[src/rtl/traffic_pkg.sv]
// Shared traffic-light types: phase encoding, lamp bundle, default timings.
// Reused by the vehicle sequencer and the crosswalk stage.
package traffic_pkg;

  typedef enum logic [1:0] {
    RED    = 2'd0,
    GREEN  = 2'd1,
    YELLOW = 2'd2,
    FLASH  = 2'd3
  } phase_t;

  typedef struct packed {
    logic red;
    logic ylw;
    logic grn;
  } lamps_t;

  localparam int DEF_CLK_DIV     = 100;
  localparam int DEF_TIMER_W     = 8;
  localparam int DEF_GREEN_TIME  = 20;
  localparam int DEF_YELLOW_TIME = 4;
  localparam int DEF_RED_TIME    = 20;
  localparam int DEF_RED_MIN     = 5;

  function automatic lamps_t lamps_of(phase_t p);
    lamps_t l;
    l = '0;
    unique case (p)
      RED:    l.red = 1'b1;
      GREEN:  l.grn = 1'b1;
      YELLOW: l.ylw = 1'b1;
      FLASH:  l.ylw = 1'b1;
    endcase
    return l;
  endfunction

endpackage

[src/rtl/tick_gen.sv]
// Free-running prescaler: one-clk tick every CLK_DIV clocks.
// Phase is only realigned by reset.
module tick_gen #(
  parameter int CLK_DIV = 100,
  parameter int W = (CLK_DIV > 1) ? $clog2(CLK_DIV) : 1
) (
  input  logic clk,
  input  logic reset,
  output logic tick
);

  logic [W-1:0] cnt;

  assign tick = (cnt == W'(CLK_DIV - 1));

  always_ff @(posedge clk or posedge reset) begin
    if (reset) begin
      cnt <= '0;
    end else if (tick) begin
      cnt <= '0;
    end else begin
      cnt <= cnt + W'(1);
    end
  end

endmodule

[src/rtl/traffic_light_ctrl.sv]
// Vehicle light sequencer RED->GREEN->YELLOW with pedestrian
// shortening of RED and a fault-driven flashing-yellow mode.
module traffic_light_ctrl
  import traffic_pkg::*;
#(
  parameter int CLK_DIV     = DEF_CLK_DIV,
  parameter int TIMER_W     = DEF_TIMER_W,
  parameter int GREEN_TIME  = DEF_GREEN_TIME,
  parameter int YELLOW_TIME = DEF_YELLOW_TIME,
  parameter int RED_TIME    = DEF_RED_TIME,
  parameter int RED_MIN     = DEF_RED_MIN
) (
  input  logic       clk,
  input  logic       reset,
  input  logic       ped_rqst,
  input  logic       fault,
  output logic       red_trffc_light,
  output logic       ylw_trffc_light,
  output logic       grn_trffc_light,
  output logic       ped_ack,
  output logic [1:0] phase
);

  localparam logic [TIMER_W-1:0] GRN_END =
    TIMER_W'(GREEN_TIME - 1);
  localparam logic [TIMER_W-1:0] YLW_END =
    TIMER_W'(YELLOW_TIME - 1);
  localparam logic [TIMER_W-1:0] RED_END =
    TIMER_W'(RED_TIME - 1);
  localparam logic [TIMER_W-1:0] MIN_END =
    TIMER_W'(RED_MIN - 1);

  logic               tick;
  phase_t             state, state_nxt;
  logic [TIMER_W-1:0] timer, timer_nxt;
  logic               pend, pend_nxt;
  logic               ack_nxt;
  logic               phase_end;
  logic               enter_grn;
  lamps_t             lamps, lamps_nxt;

  tick_gen #(
    .CLK_DIV (CLK_DIV)
  ) u_tick (
    .clk   (clk),
    .reset (reset),
    .tick  (tick)
  );

  always_comb begin
    phase_end = 1'b0;
    unique case (state)
      RED:    phase_end = pend ? (timer >= MIN_END)
                               : (timer == RED_END);
      GREEN:  phase_end = (timer == GRN_END);
      YELLOW: phase_end = (timer == YLW_END);
      FLASH:  phase_end = 1'b0;
    endcase
  end

  always_comb begin
    state_nxt = state;
    if (fault) begin
      state_nxt = FLASH;
    end else if (state == FLASH) begin
      state_nxt = RED;
    end else if (tick && phase_end) begin
      unique case (state)
        RED:    state_nxt = GREEN;
        GREEN:  state_nxt = YELLOW;
        YELLOW: state_nxt = RED;
        FLASH:  state_nxt = RED;
      endcase
    end
  end

  assign enter_grn = (state_nxt == GREEN) &&
                     (state != GREEN);

  always_comb begin
    timer_nxt = timer;
    if (fault || (state_nxt != state)) begin
      timer_nxt = '0;
    end else if (tick) begin
      timer_nxt = timer + TIMER_W'(1);
    end
  end

  // Clearing on GREEN entry beats a same-clk request.
  always_comb begin
    pend_nxt = pend;
    ack_nxt  = enter_grn && pend;
    if (fault || enter_grn) begin
      pend_nxt = 1'b0;
    end else if (ped_rqst &&
                 ((state == RED) || (state == YELLOW))) begin
      pend_nxt = 1'b1;
    end
  end

  always_comb begin
    lamps_nxt = lamps_of(state_nxt);
    if (state_nxt == FLASH) begin
      lamps_nxt.red = 1'b0;
      lamps_nxt.grn = 1'b0;
      if (state != FLASH) begin
        lamps_nxt.ylw = 1'b1;
      end else if (tick) begin
        lamps_nxt.ylw = ~lamps.ylw;
      end else begin
        lamps_nxt.ylw = lamps.ylw;
      end
    end
  end

  always_ff @(posedge clk or posedge reset) begin
    if (reset) begin
      state   <= RED;
      timer   <= '0;
      pend    <= 1'b0;
      ped_ack <= 1'b0;
      lamps   <= lamps_of(RED);
    end else begin
      state   <= state_nxt;
      timer   <= timer_nxt;
      pend    <= pend_nxt;
      ped_ack <= ack_nxt;
      lamps   <= lamps_nxt;
    end
  end

  assign red_trffc_light = lamps.red;
  assign ylw_trffc_light = lamps.ylw;
  assign grn_trffc_light = lamps.grn;
  assign phase           = state;

endmodule
[config.mk]
export PLATFORM = asap7
export DESIGN_NAME = traffic_light_ctrl
export DESIGN_NICKNAME = d
export VERILOG_FILES = /design/src/rtl/traffic_pkg.sv /design/src/rtl/tick_gen.sv /design/src/rtl/traffic_light_ctrl.sv
export SDC_FILE = /design/constraint.sdc
export NUM_CORES = 1
export LEC_CHECK = 0
export BUFFER_PORTS_ARGS = -buffer_cell BUFx2_ASAP7_75t_R
export CORE_MARGIN = 1.2
export CORE_UTILIZATION = 53
export CORNER = BC
export CTS_CLUSTER_DIAMETER = 8
export CTS_CLUSTER_SIZE = 14
export DETAILED_ROUTE_END_ITERATION = 8
export PLACE_DENSITY_LB_ADDON = 0.05
export SLEW_MARGIN = 0
export SYNTH_ARGS = -nofsm -noshare
export SYNTH_HDL_FRONTEND = slang
export SYNTH_SLANG_ARGS = --single-unit
export TNS_END_PERCENT = 30
[constraint.sdc]
# times in ps, capacitances in fF
create_clock -name clk -period 250 [get_ports clk]
set_clock_uncertainty 15 [all_clocks]
set_input_delay 50 -clock clk [delete_from_list [all_inputs] [get_ports clk]]
set_output_delay 50 -clock clk [all_outputs]
set_load 1 [all_outputs]
[asap7_excerpts/config.mk]
# Excerpt of asap7/config.mk
# The design's config.mk overrides what is set with ?=.
export DONT_USE_CELLS          = *x1p*_ASAP7* *xp*_ASAP7*
export DONT_USE_CELLS          += SDF* ICG*
export PLACE_DENSITY ?= 0.60
export MIN_ROUTING_LAYER       ?= M2
export MIN_CLK_ROUTING_LAYER   ?= M4
export MAX_ROUTING_LAYER       ?= M7
[asap7_excerpts/tech.lef]
# Excerpt of asap7/lef/asap7_tech_1x_201209.lef
LAYER M2
  TYPE ROUTING ;
  DIRECTION HORIZONTAL ;
  WIDTH 0.018 ;
  PITCH 0.045 0.036 ;
END M2
LAYER M3
  TYPE ROUTING ;
  DIRECTION VERTICAL ;
  PITCH 0.036 ;
  WIDTH 0.018 ;
END M3
LAYER M4
  TYPE ROUTING ;
  DIRECTION HORIZONTAL ;
  PITCH 0.048 ;
  WIDTH 0.024 ;
END M4
LAYER M5
  TYPE ROUTING ;
  DIRECTION VERTICAL ;
  PITCH 0.048 ;
  WIDTH 0.024 ;
END M5
LAYER M6
  TYPE ROUTING ;
  DIRECTION HORIZONTAL ;
  PITCH 0.064 ;
  WIDTH 0.032 ;
END M6
LAYER M7
  TYPE ROUTING ;
  DIRECTION VERTICAL ;
  PITCH 0.064 ;
  WIDTH 0.032 ;
  TYPE ROUTING ;
  DIRECTION VERTICAL ;
END M7
# Excerpt of asap7/lef/asap7sc7p5t_28_R_1x_220121a.lef
SITE asap7sc7p5t
  CLASS CORE ;
  SIZE 0.054 BY 0.270 ;
END asap7sc7p5t
[asap7_excerpts/setRC.tcl]
# Excerpt of asap7/setRC.tcl
# Resistance in kohm and capacitance in fF, per um of wire. Final timing uses extracted values instead.
set_layer_rc -layer M2 -resistance 4.62311E-02 -capacitance 1.84542E-01
set_layer_rc -layer M3 -resistance 3.63251E-02 -capacitance 1.53955E-01
set_layer_rc -layer M4 -resistance 2.03083E-02 -capacitance 1.89434E-01
set_layer_rc -layer M5 -resistance 1.93005E-02 -capacitance 1.71593E-01
set_layer_rc -layer M6 -resistance 1.18619E-02 -capacitance 1.76146E-01
set_layer_rc -layer M7 -resistance 1.25311E-02 -capacitance 1.47030E-01
set_wire_rc -signal -resistance 3.23151E-02 -capacitance 1.73323E-01
set_wire_rc -clock -resistance 5.13971E-02 -capacitance 1.44549E-01
[asap7_excerpts/cells.lib]
/* An excerpt, not the whole library; the values are those that the flow read. Cells: for some kinds
   of gate, the type with the most total area after synthesis (run 1). It also covers part of the
   worst setup path after layout (run 1). Some of that path's arcs have their delay table, with only
   the index points near the path's slews and loads. Of an arc's conditions, only those that set its
   delay on the path are kept. Units and nominal conditions, the same in each file, are given once.
   Everything else is left out. */
/* asap7/lib/NLDM/asap7sc7p5t_AO_RVT_FF_nldm_211120.lib.gz */
library (asap7sc7p5t_AO_RVT_FF_nldm_211120) {
  delay_model : table_lookup;
  capacitive_load_unit (1,ff);
  leakage_power_unit : "1pW";
  time_unit : "1ps";
  voltage_unit : "1V";
  nom_temperature : 0;
  nom_voltage : 0.77;
  operating_conditions (PVT_0P77V_0C) {
    process : 1;
    temperature : 0;
    voltage : 0.77;
  }
  lu_table_template (delay_template_7x7_x1) {
    variable_1 : input_net_transition;
    variable_2 : total_output_net_capacitance;
  }
  cell (AO211x2_ASAP7_75t_R) {
    area : 0.23328;
    pin (Y) {
      direction : output;
      function : "(A1 * A2) + (B) + (C)";
      max_capacitance : 92.16;
      timing () {
        related_pin : "B";
        timing_sense : positive_unate;
        timing_type : combinational;
        when : "(A1 * !A2 * !C)";
        cell_fall (delay_template_7x7_x1) {
          index_1 ("10, 20");
          index_2 ("1.44, 2.88");
          values ( \
            "18.0711, 20.5558", \
            "20.2656, 22.7499" \
          );
        }
      }
    }
    pin (A1) {
      direction : input;
      capacitance : 0.99904;
    }
    pin (A2) {
      direction : input;
      capacitance : 0.946684;
    }
    pin (B) {
      direction : input;
      capacitance : 0.903784;
    }
    pin (C) {
      direction : input;
      capacitance : 0.944065;
    }
  }
}
/* asap7/lib/NLDM/asap7sc7p5t_INVBUF_RVT_FF_nldm_220122.lib.gz */
library (asap7sc7p5t_INVBUF_RVT_FF_nldm_211120) {
  lu_table_template (delay_template_7x7_x1) {
    variable_1 : input_net_transition;
    variable_2 : total_output_net_capacitance;
  }
  cell (BUFx6f_ASAP7_75t_R) {
    area : 0.1458;
    pin (Y) {
      direction : output;
      function : "A";
      max_capacitance : 184.32;
      timing () {
        related_pin : "A";
        timing_sense : positive_unate;
        timing_type : combinational;
        cell_fall (delay_template_7x7_x1) {
          index_1 ("10, 20, 40");
          index_2 ("11.52, 23.04, 46.08");
          values ( \
            "17.745, 22.5971, 31.841", \
            "20.795, 25.6444, 34.9128", \
            "25.426, 30.38, 39.6808" \
          );
        }
      }
    }
    pin (A) {
      direction : input;
      capacitance : 1.33316;
    }
  }
}
/* asap7/lib/NLDM/asap7sc7p5t_SIMPLE_RVT_FF_nldm_211120.lib.gz */
library (asap7sc7p5t_SIMPLE_RVT_FF_nldm_250407) {
  lu_table_template (delay_template_7x7) {
    variable_1 : input_net_transition;
    variable_2 : total_output_net_capacitance;
  }
  cell (AND2x2_ASAP7_75t_R) {
    area : 0.08748;
    pin (Y) {
      direction : output;
      function : "(A * B)";
      max_capacitance : 92.16;
      timing () {
        related_pin : "B";
        timing_sense : positive_unate;
        timing_type : combinational;
        cell_rise (delay_template_7x7) {
          index_1 ("5, 10");
          index_2 ("1.44, 2.88, 5.76");
          values ( \
            "14.5526, 17.064, 21.3821", \
            "16.0074, 18.5079, 22.8394" \
          );
        }
      }
    }
    pin (A) {
      direction : input;
      capacitance : 0.565527;
    }
    pin (B) {
      direction : input;
      capacitance : 0.577011;
    }
  }
  cell (OR3x1_ASAP7_75t_R) {
    area : 0.08748;
    cell_leakage_power : 72.8067;
    leakage_power () {
      value : 72.8067;
    }
    pin (Y) {
      direction : output;
      function : "(A) + (B) + (C)";
      max_capacitance : 46.08;
    }
    pin (A) {
      direction : input;
      capacitance : 0.653695;
    }
    pin (B) {
      direction : input;
      capacitance : 0.613187;
    }
    pin (C) {
      direction : input;
      capacitance : 0.646268;
    }
  }
  cell (OR4x1_ASAP7_75t_R) {
    area : 0.10206;
    pin (Y) {
      direction : output;
      function : "(A) + (B) + (C) + (D)";
      max_capacitance : 46.08;
      timing () {
        related_pin : "D";
        timing_sense : positive_unate;
        timing_type : combinational;
        cell_fall (delay_template_7x7) {
          index_1 ("5, 10, 20");
          index_2 ("1.44, 2.88");
          values ( \
            "28.3551, 33.0621", \
            "29.148, 33.85", \
            "30.6621, 35.3639" \
          );
        }
      }
    }
    pin (A) {
      direction : input;
      capacitance : 0.65693;
    }
    pin (B) {
      direction : input;
      capacitance : 0.613645;
    }
    pin (C) {
      direction : input;
      capacitance : 0.612334;
    }
    pin (D) {
      direction : input;
      capacitance : 0.630443;
    }
  }
  cell (XNOR2x2_ASAP7_75t_R) {
    area : 0.16038;
    pin (Y) {
      direction : output;
      function : "(A * B) + (!A * !B)";
      max_capacitance : 92.16;
      timing () {
        related_pin : "B";
        timing_sense : non_unate;
        timing_type : combinational;
        cell_rise (delay_template_7x7) {
          index_1 ("10, 20");
          index_2 ("1.44, 2.88");
          values ( \
            "21.748, 24.0141", \
            "24.3823, 26.647" \
          );
        }
      }
    }
    pin (A) {
      direction : input;
      capacitance : 1.08224;
    }
    pin (B) {
      direction : input;
      capacitance : 1.01434;
    }
  }
  cell (XOR2x2_ASAP7_75t_R) {
    area : 0.16038;
    cell_leakage_power : 157.72;
    leakage_power () {
      value : 157.72;
    }
    pin (Y) {
      direction : output;
      function : "(A * !B) + (!A * B)";
      max_capacitance : 92.16;
    }
    pin (A) {
      direction : input;
      capacitance : 0.995826;
    }
    pin (B) {
      direction : input;
      capacitance : 1.08174;
    }
  }
}
/* asap7/lib/NLDM/asap7sc7p5t_SEQ_RVT_FF_nldm_220123.lib */
library (asap7sc7p5t_SEQ_RVT_FF_nldm_220123) {
  lu_table_template (delay_template_7x7) {
    variable_1 : input_net_transition;
    variable_2 : total_output_net_capacitance;
  }
  cell (DFFASRHQNx1_ASAP7_75t_R) {
    area : 0.37908;
    leakage_power () {
      value : 190.671;
    }
    pin (QN) {
      direction : output;
      function : "IQN";
      max_capacitance : 46.08;
      timing () {
        related_pin : "CLK";
        timing_sense : non_unate;
        timing_type : rising_edge;
        cell_fall (delay_template_7x7) {
          index_1 ("20, 40");
          index_2 ("1.44, 2.88");
          values ( \
            "44.7739, 51.0991", \
            "48.9207, 55.2367" \
          );
        }
      }
    }
    pin (CLK) {
      direction : input;
      capacitance : 0.503152;
    }
    pin (D) {
      direction : input;
      capacitance : 0.623429;
    }
    pin (RESETN) {
      direction : input;
      capacitance : 0.802909;
    }
    pin (SETN) {
      direction : input;
      capacitance : 1.16446;
    }
    ff (IQN,IQNN) {
      clear : "!SETN";
      clocked_on : "CLK";
      next_state : "!D";
      preset : "!RESETN";
    }
  }
}
== Word level (Yosys, flattened, before mapping) ==
Cells that the tools add are included.
Storage, ports and cells
  output and inout port bits: 6
  input bits: 4
  latch bits: 0
  logic and storage cells: 53
  register bits after elaboration: 22
  memory bits (writable): 0
  bits in read-only memories: 0
  memories: 0
Operators by class
  magnitude comparators: 1
  bitwise operators: 1
  reduce and logical (&&, ||, !) cells: 11
  equality and inequality tests: 13
  $mul: 0
  shifts and indexed selects: 0
  divide/modulo/power cells: 0
  muxes and demuxes: 17
  add/subtract/negate cells: 2
Operators by type and width (count)
  8-bit two-way mux: 2
  8-bit by 1-bit adder with 8-bit output (second input constant): 1
  2-bit == test (second input constant): 4
  8-bit by 2-bit == test with 1-bit output (second input constant): 1
  8-bit by 5-bit == test with 1-bit output (second input constant): 1
  8-bit by 3-bit >= comparator with 1-bit output (second input constant): 1
  1-bit two-way mux: 8
  7-bit by 1-bit adder with 7-bit output (second input constant): 1
  7-bit == test (second input constant): 1
  7-bit two-way mux: 1
  2-bit two-way mux: 3
  2-bit case mux with 3 select lines: 1
  2-bit by 1-bit == test with 1-bit output (second input constant): 2
  1-bit logical AND: 4
  2-bit zero test: 2
  1-bit case mux with 4 select lines: 1
  2-bit nonzero test: 2
  1-bit logical OR: 3
  3-bit two-way mux: 1
  3-bit by 2-bit != test with 1-bit output (second input constant): 1
  2-bit by 1-bit != test with 1-bit output (second input constant): 1
  2-bit != test: 1
  2-bit != test (second input constant): 1
  1-bit inverter: 1

== Depth between registers and ports, before layout ==
Gate-level depths: netlist (run 1).
  depth after elaboration: 11
  mapped depth: 7
  mapped depth without buffers: 6

== Modules after synthesis ==
A second synthesis (run 1) with hierarchy kept.
Unflattened totals
  cell total of the unflattened synthesis: 126
  area total of the unflattened synthesis: 18.896 um2
By module, submodules not included
  traffic_light_ctrl: times used 1, cells each 90, area an instance 13.253 um2, sequential area each 5.686 um2
  tick_gen: times used 1, cells each 36, area an instance 5.642 um2, sequential area each 2.654 um2

== Worst setup path after synthesis (run 1) ==
Ideal clock, no wire load.
  kind: reg-to-reg
  start point: register u_tick.cnt[0]
  end point: register timer[7]
  arrival time: 216.1 ps
  path buffers: 1
  clock period less this slack: 245.6 ps
  data required time: 220.5 ps
  path slack: 4.4 ps
  cell stages (with the launch flop): 8
  setup time: 14.5 ps
  cell sequence: DFFASRHQNx1 -> OR3x1 -> OR4x1 -> BUFx3 -> OR3x1 -> OR3x1 -> XOR2x2 -> AND2x4
On the way
  word-level cells in the longest chain between the ends: 8
  elaborated cells between the ends (all ways): 9
  classes of those cells: eq/ne (2); mux (4); reduce/logical (3)
Ends and longest elaborated chain
  start, declared: line tick_gen.sv:12  | logic [W-1:0] cnt;
  start signal, assigned: line tick_gen.sv:22  | cnt <= cnt + W'(1);
  7-bit == test (*): line tick_gen.sv:14  | assign tick = (cnt == W'(CLK_DIV - 1));
  1-bit logical AND: line traffic_light_ctrl.sv:67  | end else if (tick && phase_end) begin
  2-bit two-way mux: line traffic_light_ctrl.sv:67
  2-bit two-way mux: line traffic_light_ctrl.sv:65  | end else if (state == FLASH) begin
  2-bit two-way mux: line traffic_light_ctrl.sv:63  | if (fault) begin
  2-bit != test: line traffic_light_ctrl.sv:82  | if (fault || (state_nxt != state)) begin
  1-bit logical OR: line traffic_light_ctrl.sv:82
  8-bit two-way mux / 2-bit nonzero test (equally long branches)
  end signal, assigned: line traffic_light_ctrl.sv:125  | timer <= timer_nxt;
  end, declared: line traffic_light_ctrl.sv:35  | logic [TIMER_W-1:0] timer, timer_nxt;
Mark *: on every way between the ends. The rest lies on a longest branch, timed or not.
A chain may end at the register's enable or synchronous reset.

== Use of the excerpt's cells after synthesis (run 1) ==
Cells by type
  DFFASRHQNx1: count 22, area 8.340 um2
  OR3x1: count 13, area 1.137 um2
  XOR2x2: count 5, area 0.802 um2
  AND2x2: count 7, area 0.612 um2
  XNOR2x2: count 3, area 0.481 um2
  AO211x2: count 1, area 0.233 um2
  OR4x1: count 2, area 0.204 um2
  types not in the excerpt (18): count 64, area 5.628 um2
  all cells: count 117, area 17.438 um2

== Slew, load and delay along the final worst setup path (run 1) ==
With extracted wires. A load is pins plus wire; the timer also models wire resistance, so a delay can differ from the table's value at that load.
Launch
  kind: reg-to-reg
  launch clock arrival: 33.3 ps
Arc by arc
  DFFASRHQNx1: pins CLK -> QN, edges rise -> fall, input wire delay 0.0 ps, slew at the input 24.5 ps, fanout 3, load capacitance 2.59 fF, cell delay 50.7 ps, output arrival 84.0 ps
  OR3x1: pins C -> Y, edges fall -> fall, input wire delay 0.1 ps, slew at the input 25.7 ps, fanout 3, load capacitance 2.32 fF, cell delay 28.1 ps, output arrival 112.2 ps
  OR4x1: pins D -> Y, edges fall -> fall, input wire delay 0.3 ps, slew at the input 17.0 ps, fanout 2, load capacitance 2.14 fF, cell delay 32.4 ps, output arrival 144.9 ps
  BUFx6f: pins A -> Y, edges fall -> fall, input wire delay 0.2 ps, slew at the input 17.9 ps, fanout 17, load capacitance 15.47 fF, cell delay 21.2 ps, output arrival 166.3 ps
  AO211x2: pins B -> Y, edges fall -> fall, input wire delay 1.5 ps, slew at the input 18.4 ps, fanout 1, load capacitance 0.53 fF, cell delay 18.3 ps, output arrival 186.1 ps
  OA211x2: pins B -> Y, edges fall -> fall, input wire delay 0.0 ps, slew at the input 5.6 ps, fanout 2, load capacitance 1.68 fF, cell delay 26.2 ps, output arrival 212.4 ps
  XNOR2x2: pins B -> Y, edges fall -> rise, input wire delay 0.2 ps, slew at the input 11.8 ps, fanout 1, load capacitance 0.68 fF, cell delay 21.0 ps, output arrival 233.5 ps
  AND2x2: pins B -> Y, edges rise -> rise, input wire delay 0.1 ps, slew at the input 6.6 ps, fanout 1, load capacitance 0.67 fF, cell delay 13.7 ps, output arrival 247.3 ps
End of the path
  arrival time: 247.3 ps
  data required time: 258.1 ps
  path slack: 10.7 ps

==> metrics.yaml, run 1 <==
r2r-end: "red_trffc_light$_DFF_PP1_"
htreeDepth: 1
netlist_area_um2: 17.4
core_um2: 30.6
timing.fmax_mhz: 4180
min_period_ps: 239
rsz0062_at_grt: "no"
diodes: 0
synth_comb_area_leader: "simple AND/OR/NAND/NOR gates"
cts.clk_slew.worst_paths_ps: 26
synthXorXnorAreaFrac: 0.0736
synth_compound_area_frac: 0.155
firstDrtPassIters: 3
final_core_util: 0.677
die_x_um: 8.14
peakVddDrop_v: 0.00464
path_max_fanout: 17
ant_nets: 0
layout-drive-gt1-share: 0.327
reg2reg_slack_ps: 11
row_count: 20
status: "finished clean"
track_usage: 0.0538
slowest_delay_ps: 51
postCtsSetupRepairBufs: 0
cts_buffers: 3
dp_cells: 190
wl_um: 279
synth_top_area_frac: 0.478
grt_max_degree: 18
final_cells: 193
cts_root_buffer: "BUFx2"
cts_resized: 0
hold_class: "in2reg"
setup_tns_ps: 0
globalplace.congestion: 0.464
cts_tree: "built"
vias: 1156
clock-sinks: 22
die_area_um2: 66.2
globalRoute.totalOverflow: 0
max_slew_margin: 0.732
endpoint_kind: "flop"
cp_slowest_cell: "DFFASRHQNx1"
drc_errors: 0
whs_path_depth: 2
path_class: "reg2reg"
r2r-start: "u_tick.cnt[5]$_DFF_PP0_"
r2r_cells: 7
path_cells: "OR3x1, OR4x1, BUFx6f, AO211x2, OA211x2, XNOR2x2, AND2x2"
syn_to_final_growth_pct: 18.9
pre_cts_ws_ps: 14.4
maxCapViolCount: 0
hold_end: "phase[0]$_DFF_PP0_"
io_pins: 10
synth_top_cells_by_area: "DFFASRHQNx1, OR3x1, XOR2x2, AND2x2, NAND2x1"
synth_adder_area_share: 0
clock_latency_ps: 35
timing.final.crit_share: 0.957
power_density_nw_per_um2: 8520
p_leak_nw: 9.94
drtIter0Drc: 8
slew_violations: 0
post_drt_via_cell_ratio: 5.99
ys_seq_area_frac: 0.478
start_util: 0.570
hpwl_um: 219
portBuffers: 9
fp.dieH_um: 8.14
syn-instance-count: 117
synthSimpleGateAreaFrac: 0.236
cts_hold_buf: 0
yosys.area.top_type: "DFFASRHQNx1"
ys_types: 25
worst_slack_ps: 10.7
hold-worst-slack_ps: 14.3
cts.path.max_buffers: 2
yosysWarnings: 1
cp.required_ps: 258
cp_data_arrival_time_ps: 247
nNetsFinal: 159
grt_pass1_wl_um: 477
critPathLaunch: "u_tick.cnt[5]$_DFF_PP0_"
finalSetupViolCount: 0
post_synth.cell_area_avg_um2: 0.149
report.final.hold_viol_count: 0
cp-start-kind: "flop"
worstMarginPinSlew_ps: 85.8
synth-seq-cells: 22
wl_per_cell_um: 1.45
hp-start: "fault"
first_global_vias: 1095
[synth_stat cells]
cell type and n:
XOR2x2 5, NAND2x1 7, OA21x2 5, AND5x1 1, DFFASRHQNx1 22, AND3x1 6, INVx2 1, TIEHIx1 1
BUFx3 3, OR3x1 13, OR5x1 2, NOR2x1 2, OA211x2 4, OR2x2 4, XNOR2x2 3, AO21x1 4
AO211x2 1, AND2x4 1, AND2x2 7, AO221x1 3, BUFx2 1, INVx1 13, OAI21x1 5, OR4x1 2
AOI21x1 1
[worst max-delay path by stage]
stage | endpoint | slack, ps | depth (start not counted)
floorplan | timer[7]$_DFFE_PP0P_ | 4 | 7
global placement | red_trffc_light$_DFF_PP1_ | 17 | 7
detailed placement | red_trffc_light$_DFF_PP1_ | 14 | 7
CTS | red_trffc_light$_DFF_PP1_ | 11 | 7
global route | red_trffc_light$_DFF_PP1_ | 5 | 7
finish | red_trffc_light$_DFF_PP1_ | 11 | 7
[layout make-up]
cell class	count	area [µm²]
Fill cell	166	9.89
Sequential cell	22	8.34
Multi-Input combinational cell	76	8.09
Timing Repair Buffer	16	1.33
Tap cell	40	1.17
Tie cell	22	0.962
Inverter	14	0.627
Clock buffer	3	0.219
[critical path, delay by kind of cell, from the launching register on]
family | cells | cell delay, ps
compound gates | 2 | 45
xor+xnor | 1 | 21
buf+inv | 1 | 21
flops | 1 | 51
simple gates | 3 | 74
[per-layer routing]
metal / vias to the layer above / wire [µm] / GRT usage
M1: 448 / - / -
M2: 657 / 108 / 0.114
M3: 44 / 147 / 0.115
M4: 7 / 18 / 0.0172
M5: 0 / 6 / 0.0139
M6: 0 / 0 / 0
M7: - / 0 / 0
[kinds of logic after synthesis]
kind of cell / count (synthesis)
AND/OR/NAND/NOR: 45
buffers and inverters: 18
flip-flops: 22
XOR/XNOR: 8
AO/OA/AOI/OAI: 23
other: 1
[per-stage QoR]
step	instance area [µm²]	power, mW
CTS	20.7	0.178
global placement	20.5	0.125
floorplan	18.4	0.117
finish	20.7	0.177
global route	20.7	0.183
detailed placement	20.5	0.125
[cells in the final DEF (no fill, tap or decap)]
cell	n
AO221x1	3
OAI21x1	5
AND5x1	1
INVx2	1
AO21x1	4
NOR2x1	2
TIEHIx1	22
BUFx6f	1
OR3x1	13
XNOR2x2	3
BUFx2	12
AND2x2	7
XOR2x2	5
INVx1	13
BUFx3	6
AO211x2	1
NAND2x1	7
OR4x1	2
OA21x2	5
OR5x1	2
AOI21x1	1
OA211x2	4
AND2x4	1
AND3x1	6
OR2x2	4
DFFASRHQNx1	22
[state kept, by name (all words and copies together) (netlist names)]
| register | count |
|---|---|
| ylw_trffc_light | 1 |
| grn_trffc_light | 1 |
| timer | 8 |
| phase | 2 |
| ped_ack | 1 |
| red_trffc_light | 1 |
| u_tick.cnt | 7 |
| pend | 1 |
[power by group]
group	internal [mW]	switching (mW)	leakage, nW
clock network	0.0165	0.0378	0.130
logic	0.0139	0.0167	7.43
registers	0.0888	0.00285	2.39
Power figures use the tool's default switching activity.
==> inputs of run 2 (changes only) <==
Settings changed: REMOVE_ABC_BUFFERS set to 1.
Clock period 250 ps to 270 ps, I/O delays scaled along.
==> run 2 against run 1 <==
Sequential power decreased by 6.3%. Total power decreased by 5.2%. Routed wire length decreased by 7.9%. Critical path type unchanged.
==> metrics.yaml, run 2 (synthesized netlist as in run 1, its figures left out) <==
status: "finished clean"
fillers: 164  # -1.2%
final_core_util: 0.666  # -0.0110
vias: 1111  # -3.9%
cts_hold_buf: 0  # unchanged
io_pins: 10  # unchanged
power_density_nw_per_um2: 8200  # -3.7%
reg2reg_slack_ps: 21  # +10 ps
diodes: 0  # unchanged
drtIter0Drc: 13  # +5
fp.dieH_um: 8.14  # unchanged
first_global_vias: 1053  # -3.8%
pre_cts_ws_ps: 26.8  # +12.4 ps
cts_root_buffer: "BUFx2"
timing.final.crit_share: 0.923  # -0.0344
cp.required_ps: 278  # +20 ps
hpwl_um: 200  # -8.6%
wl_um: 257  # -7.9%
syn_to_final_growth_pct: 17.0
most-common-layout-cells: "DFFASRHQNx1, TIEHIx1, INVx1, OR3x1, BUFx2"
slowest_delay_ps: 55  # +5 ps
pwr-share-comb: 0.155  # -0.018
hold_end: "phase[0]$_DFF_PP0_"
cts_resized: 0  # unchanged
largest_reg_flops: 8  # unchanged
core_um2: 30.6  # unchanged
globalRoute.totalOverflow: 0  # unchanged
finalSetupViolCount: 0  # unchanged
row_count: 20  # unchanged
totalPowerFinal_mw: 0.167  # -5.2%
worstMarginPinSlew_ps: 104  # +17.9 ps
power_switching_mw: 0.0559  # -2.6%
setup_tns_ps: 0  # unchanged
clock-sinks: 22  # unchanged
wl_per_cell_um: 1.35  # -6.4%
drc_errors: 0  # unchanged
peakVddDrop_v: 0.00511  # +10%
nNetsFinal: 155  # -2.5%
hp-start: "fault"
wl_m4_um: 15  # -17%
report.final.hold_viol_count: 0  # unchanged
regArea_um2: 8.34  # unchanged
p_int_mw: 0.111  # -6.5%
grt_pass1_wl_um: 446  # -6.5%
cts.path.max_buffers: 2  # unchanged
min_period_ps: 249  # +9.85 ps
r2r_cells: 6  # -1
dp_cells: 186  # -2.1%
wl_m2_um: 103  # -4.6%
htreeDepth: 1  # unchanged
endpoint_kind: "flop"
crit_top_cell: "OR3x1"
cp-start-kind: "flop"
layout-drive-gt1-share: 0.313  # -0.0135
regMostFlops: "timer"
multi_input_area_um2: 8.09  # unchanged
final_cells: 190  # -1.6%
maxCapViolCount: 0  # unchanged
cts_tree: "built"
cp_data_arrival_time_ps: 257  # +10 ps
die_area_um2: 66.2  # unchanged
cts_buffers: 3  # unchanged
ant_nets: 0  # unchanged
sequentialPowerShare: 0.513  # -0.006
placed_area_um2: 20.1  # -2.0%
worst_slack_ps: 20.9  # +10.1 ps
postCtsSetupRepairBufs: 0  # unchanged
grt_max_degree: 17  # -1
p_leak_nw: 9.40  # -5.5%
path_cells: "OR3x1, OR4x1, OR3x1, OR3x1, XOR2x2, AND2x4"
firstDrtPassIters: 3  # unchanged
hold-worst-slack_ps: 17.8  # +3.52 ps
post_drt_via_cell_ratio: 5.85  # -2.4%
cts.clk_slew.worst_paths_ps: 29  # +2 ps
whs_path_depth: 2  # unchanged
routed-wl-m3_um: 129  # -12%
start_util: 0.570  # unchanged
r2r-end: "timer[7]$_DFFE_PP0P_"
portBuffers: 9  # unchanged
max_slew_margin: 0.676  # -0.0561
die_x_um: 8.14  # unchanged
slew_violations: 0  # unchanged
path_max_fanout: 4  # -13
switching_share: 0.334  # +0.00912
timing.fmax_mhz: 4010  # -4.0%
path_class: "reg2reg"
fin_area_um2: 20.4  # -1.6%
globalplace.congestion: 0.490  # +5.6%
track_usage: 0.0504  # -0.00341
p_clk_frac: 0.332  # +0.024
cp_slowest_cell: "DFFASRHQNx1"
hold_class: "in2reg"
clock_latency_ps: 36  # about the same
r2r-start: "u_tick.cnt[1]$_DFF_PP0_"
rsz0062_at_grt: "no"
## run 2: worst max-delay path by stage
stage	start	endpoint	slack, ps	depth (start not counted)
floorplan	u_tick.cnt[0]$_DFF_PP0_	timer[7]$_DFFE_PP0P_	-4	6
global placement	u_tick.cnt[1]$_DFF_PP0_	timer[7]$_DFFE_PP0P_	29	6
detailed placement	u_tick.cnt[1]$_DFF_PP0_	timer[7]$_DFFE_PP0P_	27	6
CTS	u_tick.cnt[1]$_DFF_PP0_	timer[7]$_DFFE_PP0P_	20	6
global route	u_tick.cnt[1]$_DFF_PP0_	timer[7]$_DFFE_PP0P_	15	6
finish	u_tick.cnt[1]$_DFF_PP0_	timer[7]$_DFFE_PP0P_	21	6
## run 2: cell type report
class / instances / area share
Multi-Input combinational cell: 76 / 0.397
Clock buffer: 3 / 0.0107
Clock inverter: 1 / 0.00357
Timing Repair Buffer: 12 / 0.0450
Tap cell: 40 / 0.0572
Sequential cell: 22 / 0.409
Inverter: 14 / 0.0307
Tie cell: 22 / 0.0472
## run 2: routing by layer
metal | track usage | up-vias | share of wire
M7 | 0 | - | 0
M6 | 0 | 0 | 0
M5 | 0.0183 | 0 | 0.035
M4 | 0.0117 | 11 | 0.058
M3 | 0.0997 | 46 | 0.50
M2 | 0.116 | 613 | 0.40
M1 | - | 441 | -
## run 2: worst max-delay path: cells and delay by family (launching register included)
kind	cells	cell delay, ps
flip-flops	1	55
AND/OR/NAND/NOR	5	139
XOR/XNOR	1	27
## run 2: power by group through the flow
stage	clock [mW]	combinational, mW	sequential [mW]
6_report	0.0556	0.0260	0.0858
3_5_place_dp	0	0.0260	0.0883
2_1_floorplan	0	0.0199	0.0877
3_3_place_gp	0	0.0257	0.0883
4_1_cts	0.0574	0.0260	0.0857
5_1_grt	0.0601	0.0277	0.0860
==> inputs of run 3 (changes only) <==
Settings changed: CAP_MARGIN set to 10, CTS_BUF_LIST set to BUFx8_ASAP7_75t_R.
==> run 3 against run 2 <==
Count of clock-buffer cells in the layout is the same. Register-to-register slack gained 3 ps. Worst hold slack gained 3.7 ps. Via count is essentially flat. Sequential power grew 0.8%. Critical path type unchanged. Combinational power is essentially flat. Flip-flop and latch count is the same. Critical endpoint unchanged. First-iteration DRC count grew 69%. Highest routed layer unchanged.
==> metrics.yaml, run 3 (synthesized netlist as in run 1, its figures left out) <==
cts.clk_slew.worst_paths_ps: 13  # -16 ps
multi_input_area_um2: 8.09  # unchanged
ant_nets: 0  # unchanged
sequentialPowerShare: 0.423  # -0.090
switching_share: 0.281  # -0.0537
cp-start-kind: "flop"
peakVddDrop_v: 0.00643  # +26%
cp_data_arrival_time_ps: 252  # -5 ps
diodes: 0  # unchanged
drc_errors: 0  # unchanged
portBuffers: 9  # unchanged
cts.path.max_buffers: 2  # unchanged
power_switching_mw: 0.0574  # +2.6%
wl_um: 256  # -0.39%
regMostFlops: "timer"
p_int_mw: 0.147  # +32%
most-common-layout-cells: "DFFASRHQNx1, TIEHIx1, INVx1, OR3x1, BUFx2"
postCtsSetupRepairBufs: 0  # unchanged
cts_root_buffer: "BUFx8"
globalplace.congestion: 0.490  # unchanged
first_global_vias: 1077  # +2.3%
crit_top_cell: "OR3x1"
hold-worst-slack_ps: 21.5  # +3.69 ps
start_util: 0.570  # unchanged
crit_buf_inv: 0  # unchanged
wl_m4_um: 15  # unchanged
fin_area_um2: 20.7  # +1.5%
row_count: 20  # unchanged
globalRoute.totalOverflow: 0  # unchanged
grt_max_degree: 17  # unchanged
report.final.hold_viol_count: 0  # unchanged
drtIter0Drc: 22  # +9
slowest_delay_ps: 51  # -4 ps
cts_tree: "built"
status: "finished clean"
vias: 1110  # -0.090%
syn_to_final_growth_pct: 18.7
cp_slowest_cell: "DFFASRHQNx1"
regArea_um2: 8.34  # unchanged
largest_reg_flops: 8  # unchanged
fp.dieH_um: 8.14  # unchanged
cpLargestDelayFamily: "simple AND/OR/NAND/NOR gates"
path_max_fanout: 4  # unchanged
min_period_ps: 246  # -3.02 ps
timing.fmax_mhz: 4060  # +1.2%
routed-wl-m3_um: 129  # unchanged
wl_per_cell_um: 1.35  # -0.39%
die_area_um2: 66.2  # unchanged
cts_resized: 0  # unchanged
power_density_nw_per_um2: 9880  # +20%
nNetsFinal: 155  # unchanged
reg2reg_slack_ps: 24  # +3 ps
placed_area_um2: 20.1  # unchanged
core_um2: 30.6  # unchanged
endpoint_kind: "flop"
maxCapViolCount: 0  # unchanged
cts_buffers: 3  # unchanged
track_usage: 0.0518  # +0.00139
worstMarginPinSlew_ps: 101  # -2.61 ps
path_class: "reg2reg"
wl_m2_um: 102  # -0.97%
hold_class: "in2reg"
hpwl_um: 200  # unchanged
cp.required_ps: 276  # -2 ps
p_leak_nw: 9.72  # +3.5%
grt_pass1_wl_um: 457  # +2.5%
timing.final.crit_share: 0.911  # -0.0112
clock-sinks: 22  # unchanged
max_slew_margin: 0.684  # +0.00816
layout-drive-gt1-share: 0.313  # unchanged
io_pins: 10  # unchanged
clock_latency_ps: 34  # about the same
die_x_um: 8.14  # unchanged
totalPowerFinal_mw: 0.205  # +22%
slew_violations: 0  # unchanged
pwr-share-comb: 0.127  # -0.028
htreeDepth: 1  # unchanged
path_cells: "OR3x1, OR4x1, OR3x1, OR3x1, XOR2x2, AND2x4"
rsz0062_at_grt: "no"
finalSetupViolCount: 0  # unchanged
fillers: 161  # -1.8%
setup_tns_ps: 0  # unchanged
p_clk_frac: 0.451  # +0.119
firstDrtPassIters: 3  # unchanged
cts_hold_buf: 0  # unchanged
post_drt_via_cell_ratio: 5.84  # about the same
## run 3: cell count changes in the layout (fill, tap and decap cells not counted)
cell   change
BUFx8      +3
BUFx2      -3
## run 3: final cells by class
class,instances,share of cell area
Inverter,14,0.0303
Sequential cell,22,0.403
Tap cell,40,0.0563
Clock inverter,1,0.00352
Clock buffer,3,0.0254
Tie cell,22,0.0465
Multi-Input combinational cell,76,0.391
Timing Repair Buffer,12,0.0444
## run 3: power by group through the flow
stage | Combinational (mW) | Sequential, mW | Clock (mW)
6_report | 0.0259 | 0.0865 | 0.0922
5_1_grt | 0.0277 | 0.0866 | 0.0977
4_1_cts | 0.0260 | 0.0865 | 0.0943
3_5_place_dp | 0.0260 | 0.0883 | 0
3_3_place_gp | 0.0257 | 0.0883 | 0
2_1_floorplan | 0.0199 | 0.0877 | 0
## run 3: metal layers
metal | vias to the layer above | GRT usage | part of all wire
M3 | 43 | 0.103 | 0.50
M1 | 441 | - | -
M2 | 614 | 0.116 | 0.40
M6 | 0 | 0 | 0
M4 | 12 | 0.0148 | 0.059
M7 | - | 0 | 0
M5 | 0 | 0.0183 | 0.031
## run 3: path summary, 6_finish.rpt
| path | from | endpoint | cells past startpoint |
|---|---|---|---|
| worst max-delay path | u_tick.cnt[1]$_DFF_PP0_ | timer[7]$_DFFE_PP0P_ | 6 |
| worst min-delay path | fault | phase[0]$_DFF_PP0_ | 2 |
| worst max register to register | u_tick.cnt[1]$_DFF_PP0_ | timer[7]$_DFFE_PP0P_ | 6 |
| worst min register to register | u_tick.cnt[0]$_DFF_PP0_ | u_tick.cnt[0]$_DFF_PP0_ | 1 |
| max in group asynchronous | reset | u_tick.cnt[2]$_DFF_PP0_ | 3 |
| min in group asynchronous | reset | timer[0]$_DFFE_PP0P_ | 2 |
## run 3: per-stage QoR
stage / std cells / util / setup slack [ps]
detailed placement: 186 / 0.657 / 26.8
floorplan: 134 / - / -4.27
global placement: 186 / 0.657 / 29.2
CTS: 190 / 0.676 / 24.0
finish: 190 / 0.676 / 23.9
global route: 190 / 0.676 / 18.8
